[config.mk]
export PLATFORM = ihp-sg13g2
export DESIGN_NAME = cla_pipe_adder
export DESIGN_NICKNAME = d
export VERILOG_FILES = /design/src/rtl/cla_pipe_adder.sv
export SDC_FILE = /design/constraint.sdc
export NUM_CORES = 1
export LEC_CHECK = 0
export BUFFER_PORTS_ARGS = -buffer_cell sg13g2_buf_2
export CORE_UTILIZATION = 52
export DETAILED_ROUTE_END_ITERATION = 8
export PLACE_DENSITY = 0.86
export SETUP_SLACK_MARGIN = 0.1
export SYNTH_ARGS = -nofsm -noshare
export SYNTH_HDL_FRONTEND = slang
export SYNTH_SLANG_ARGS = --single-unit
export TNS_END_PERCENT = 20
[constraint.sdc]
create_clock -name clk -period 1.6 [get_ports clk]
set_input_delay 0.08 -clock clk [delete_from_list [all_inputs] [get_ports clk]]
set_output_delay 0.08 -clock clk [all_outputs]
set_load 0.01 [all_outputs]
[src/rtl/cla_pipe_adder.sv]
// Pipelined carry-lookahead adder/subtractor: SEGS 16-bit segments, one segment per stage, global-stall handshake.
// Define CLA_PIPE_OVF_EN to add the registered signed-overflow output 'ovf'.
module cla_pipe_adder #(
  parameter int SEGS    = 2,
  parameter int OUT_REG = 1
) (
  input  logic                 clk,
  input  logic                 rst_n,
  input  logic                 in_valid,
  output logic                 in_ready,
  input  logic [16*SEGS-1:0]   a,
  input  logic [16*SEGS-1:0]   b,
  input  logic                 cin,
  input  logic                 sub,
  output logic                 out_valid,
  input  logic                 out_ready,
  output logic [16*SEGS-1:0]   sum,
  output logic                 cout,
  output logic                 px,
  output logic                 gx
`ifdef CLA_PIPE_OVF_EN
  ,
  output logic                 ovf
`endif
);

  localparam int W = 16 * SEGS;

  if (OUT_REG != 1) begin : g_out_reg_check
    $error("cla_pipe_adder: OUT_REG=0 is not supported");
  end
  if (SEGS < 1 || SEGS > 8) begin : g_segs_check
    $error("cla_pipe_adder: SEGS must be in 1..8");
  end

  // 16-bit two-level lookahead: returns {Pseg, Gseg, carry-out, sum[15:0]}.
  function automatic logic [18:0] cla16(input logic [15:0] x, input logic [15:0] y, input logic ci);
    logic [15:0] p, g, c;
    logic [3:0]  gp, gg, gc;
    logic        pseg, gseg;
    p = x ^ y;
    g = x & y;
    for (int j = 0; j < 4; j++) begin
      gp[j] = &p[4*j +: 4];
      gg[j] = g[4*j+3] | (p[4*j+3] & g[4*j+2]) | (p[4*j+3] & p[4*j+2] & g[4*j+1])
            | (p[4*j+3] & p[4*j+2] & p[4*j+1] & g[4*j]);
    end
    gc[0] = ci;
    gc[1] = gg[0] | (gp[0] & ci);
    gc[2] = gg[1] | (gp[1] & gg[0]) | (gp[1] & gp[0] & ci);
    gc[3] = gg[2] | (gp[2] & gg[1]) | (gp[2] & gp[1] & gg[0]) | (gp[2] & gp[1] & gp[0] & ci);
    pseg  = &gp;
    gseg  = gg[3] | (gp[3] & gg[2]) | (gp[3] & gp[2] & gg[1]) | (gp[3] & gp[2] & gp[1] & gg[0]);
    for (int j = 0; j < 4; j++) begin
      c[4*j]   = gc[j];
      c[4*j+1] = g[4*j] | (p[4*j] & gc[j]);
      c[4*j+2] = g[4*j+1] | (p[4*j+1] & g[4*j]) | (p[4*j+1] & p[4*j] & gc[j]);
      c[4*j+3] = g[4*j+2] | (p[4*j+2] & g[4*j+1]) | (p[4*j+2] & p[4*j+1] & g[4*j])
               | (p[4*j+2] & p[4*j+1] & p[4*j] & gc[j]);
    end
    return {pseg, gseg, gseg | (pseg & ci), p ^ c};
  endfunction

  // Stage k register holds the beat before segment k is added; full-width copies carry skew and de-skew data.
  logic [SEGS-1:0] v_q, c_q, px_q, gx_q;
  logic [W-1:0]    a_q [SEGS];
  logic [W-1:0]    b_q [SEGS];
  logic [W-1:0]    s_q [SEGS];
  logic [18:0]     seg_res  [SEGS];
  logic [W-1:0]    word_nxt [SEGS];
  logic            advance;

  assign advance  = !out_valid | out_ready;
  assign in_ready = advance;

  always_comb begin
    for (int k = 0; k < SEGS; k++) begin
      seg_res[k]  = cla16(a_q[k][16*k +: 16], b_q[k][16*k +: 16], c_q[k]);
      word_nxt[k] = s_q[k];
      word_nxt[k][16*k +: 16] = seg_res[k][15:0];
    end
  end

  always_ff @(posedge clk or negedge rst_n) begin
    if (!rst_n) begin
      v_q       <= '0;
      c_q       <= '0;
      px_q      <= '0;
      gx_q      <= '0;
      for (int k = 0; k < SEGS; k++) begin
        a_q[k] <= '0;
        b_q[k] <= '0;
        s_q[k] <= '0;
      end
      out_valid <= 1'b0;
      sum       <= '0;
      cout      <= 1'b0;
      px        <= 1'b0;
      gx        <= 1'b0;
`ifdef CLA_PIPE_OVF_EN
      ovf       <= 1'b0;
`endif
    end else if (advance) begin
      v_q[0]  <= in_valid;
      a_q[0]  <= a;
      b_q[0]  <= sub ? ~b : b;
      c_q[0]  <= sub | cin;
      px_q[0] <= 1'b1;
      gx_q[0] <= 1'b0;
      s_q[0]  <= '0;
      for (int k = 0; k < SEGS - 1; k++) begin
        v_q[k+1]  <= v_q[k];
        a_q[k+1]  <= a_q[k];
        b_q[k+1]  <= b_q[k];
        s_q[k+1]  <= word_nxt[k];
        c_q[k+1]  <= seg_res[k][16];
        px_q[k+1] <= px_q[k] & seg_res[k][18];
        gx_q[k+1] <= seg_res[k][17] | (seg_res[k][18] & gx_q[k]);
      end
      out_valid <= v_q[SEGS-1];
      // Result registers only load on a real beat so they keep their last value across bubbles.
      if (v_q[SEGS-1]) begin
        sum  <= word_nxt[SEGS-1];
        cout <= seg_res[SEGS-1][16];
        px   <= px_q[SEGS-1] & seg_res[SEGS-1][18];
        gx   <= seg_res[SEGS-1][17] | (seg_res[SEGS-1][18] & gx_q[SEGS-1]);
`ifdef CLA_PIPE_OVF_EN
        ovf  <= seg_res[SEGS-1][16]
              ^ (a_q[SEGS-1][W-1] ^ b_q[SEGS-1][W-1] ^ word_nxt[SEGS-1][W-1]);
`endif
      end
    end
  end

endmodule
==> flow_summary.toml <==
[final_layout]
layout_commonest_cell = "dfrbpq_1"
layout.nets = 1153
seq_area_sq_mm = 0.00763
final_cell_area_sq_mm = 0.0187
layout-drive-gt1-share_pct = 20.4
antenna_cells = 0
fillers = 1132
multi_input_comb_area_sq_mm = 0.00619
utilization_pct = 69.3
final_cell_mix = "135 x dfrbpq_1, 126 x buf_2, 109 x buf_1"
area_delta_synth_final_pct = 29.9

[timing]
drv_fanout = 1
rsz0062_at_grt = "true"
final_max_slew_viol_count = 0
hold_viol_final = 0
setup_violations = 7
hold_ws_ps = 53.0
fmax_ghz = 0.605
min_period_ps = 1650
fin_crit_sh_pct = 103
slew_headroom_pct = 86.8
tightest_slew_ps = 330
fin_skew_ps = 5.70
setup_ws_ps = -54.0
fin_tns_setup_ps = -177

[cts]
cts_tree = "built"
htreeDepth = 5
numCtsBuffers = 49
clock_tree.root_cell = "buf_8"
clk_pin_slew_ps = 30
clockBufferDepth = 3
cts.sinks = 155
clk_latency_ps = 370

[grt]
antenna_found_initial = 0
grt_max_degree = 17
grt_pass1_wl_um = 44500
grt_util_all_layers_pct = 9.61
grt-ovfl-total = 0
first_global_vias = 6691

[floorplan]
num_rows = 43
ios = 107
die_area_sq_mm = 0.0405
fp.dieW_um = 201
core_sq_mm = 0.0269
initial_core_util_pct = 53.4
fp.dieH_um = 201
n_tap_cell = 0

[synthesis]
synth.distinct_cells = 31
netlist_area_sq_mm = 0.0144
yosysSeqAreaShare_pct = 52.9
synth_nets = 852
syn_avg_cell_area_sq_um = 18.4
yosys_warnings = 1
ys_top_cells_by_area = "dfrbpq_1 53%, mux2_1 9.2%, xnor2_1 6.9%, o21ai_1 6.3%, nand2_1 4.7%"
yosys.area.top_type = "dfrbpq_1"
synth_seq_cells = 155
yosysTopAreaCellShare_pct = 52.9
syn_inst = 782

[setup_path]
crit_type = "reg -> reg"
path_cells = "a21o_1 > a221oi_1 > nor2_2 > nor3_2 > o21ai_1 > o21ai_1 > nand3_1 > a21oi_1 > xor2_1 > a21oi_1"
crit_arrival_ps = 1900
crit_path_end_kind = "register"
cp-start-kind = "register"
crit_slowest_cell = "dfrbpq_2"
path_max_fanout = 6
crit_required_ps = 1850
slowest_delay_ps = 210

[placed_design]
portBuffers = 106
dpl-instance-area_sq_mm = 0.0156
place_congestion = 0.501
place_hpwl_um = 20200

[status]
status = "complete, but fails checks"
violations = "max-fanout violations, negative setup slack"

[flow_run]
maxCapViolations = 0

[power]
peakVddDrop_v = 0.0168
p_leak_nw = 694
powerDensity_mw_per_mm2 = 877
p_total_w = 0.0164

[route]
wl_metal4_um = 1950
vias = 6676
wl_metal3_um = 11500
wl_per_cell_um = 27.0
drt_iter0_drc = 457
drc = 0
routed_wl_um = 29300
wl_metal2_um = 15800
dr.pass1.iters = 5
ant_nets = 0
vias_per_cell = 6.15

[hold_path]
holdCritPathClass = "in -> reg"
[logic make-up (layout without fill, tap and decap cells)]
logic type / count (synthesis) / after routing / synth area share (%)
and+or+nand+nor: 209 / 209 / 12.1
AOI/OAI and AO/OA: 165 / 165 / 11.3
DFF: 155 / 155 / 52.9
xor gates and xnor gates: 94 / 94 / 9.50
buffers and inverters: 85 / 389 / 4.84
muxes: 74 / 74 / 9.36
[metrics by stage]
| stage | setup slack [ps] | std cells |
|---|---|---|
| 2_1_floorplan | 91.0 | 782 |
| 3_3_place_gp | 59.5 | 929 |
| 3_5_place_dp | -12.7 | 930 |
| 4_1_cts | 5.80 | 1069 |
| 5_1_grt | -197 | 1086 |
| 6_report | -54.0 | 1086 |
[cell usage after synthesis, drive strengths merged]
library cell    n
xnor2          68
mux2           74
dfrbpq        155
and3            5
o21ai          99
nand2          93
a221oi         10
xor2           26
nor2           40
or4             1
nor2b           4
or2             9
a21oi          32
buf            59
and2           15
nor4            6
a22oi           5
nand3          12
or3             1
a21o           19
nand4           6
nand2b          3
nor3           10
nand3b          4
inv            26
[sequential cells by signal (all words and copies together), names as in the netlist, 2 cells and up]
name / count
px_q: 2
a_q: 48
sum: 32
v_q: 2
s_q: 16
c_q: 2
b_q: 48
[metal layers]
layer   track usage (%)  share of wire, %  vias up
Metal2             25.4                54     3005
Metal4            0.586               6.7        4
Metal5                0             0.072        -
Metal1                -                 -     3392
Metal3             13.7                39      275
[final cells by class]
class,count,share of cell area [%]
inverters,26,0.759
repair buffers,309,17.0
multi-input cells,542,33.2
clock buffers,49,8.06
clock inverters,5,0.146
flip-flops and latches,155,40.9
[final timing paths]
path / start / end / slack (ps) / cells past startpoint
min: sub / b_q[38]$_DFFE_PN0P_ / 50 / 4
min reg2reg: sum[27]$_DFFE_PN0P_ / sum[27]$_DFFE_PN0P_ / 280 / 2
max reg2reg: b_q[32]$_DFFE_PN0P_ / s_q[7]$_DFFE_PN0P_ / -50 / 10
min in group asynchronous: rst_n / out_valid$_DFFE_PN0P_ / 340 / 2
max: b_q[32]$_DFFE_PN0P_ / s_q[7]$_DFFE_PN0P_ / -50 / 10
max in group asynchronous: rst_n / a_q[21]$_DFFE_PN0P_ / 660 / 5
[critical path, delay by kind of cell, from the launching register on]
family | cells | cell delay (ps)
DFF | 1 | 210
and+or+nand+nor | 3 | 350
xor gates and xnor gates | 1 | 120
AOI/OAI and AO/OA | 6 | 860
[where the power goes]
| part | switching [W] | internal, W | total [W] |
|---|---|---|---|
| clock network | 0.00130 | 0.00297 | 0.00427 |
| logic | 0.00224 | 0.00218 | 0.00442 |
| registers | 0.000688 | 0.00698 | 0.00767 |
[repair_timing]
action                                 CTS  global route
pin swaps                               24            34
endpoints found under the hold margin   68             0
gates resized for setup                 21            28
setup endpoints to repair               15            26
hold buffers                            69             0
cloned                                   0             0
setup buffers                           16            17
(Power assumes the default switching activity.)
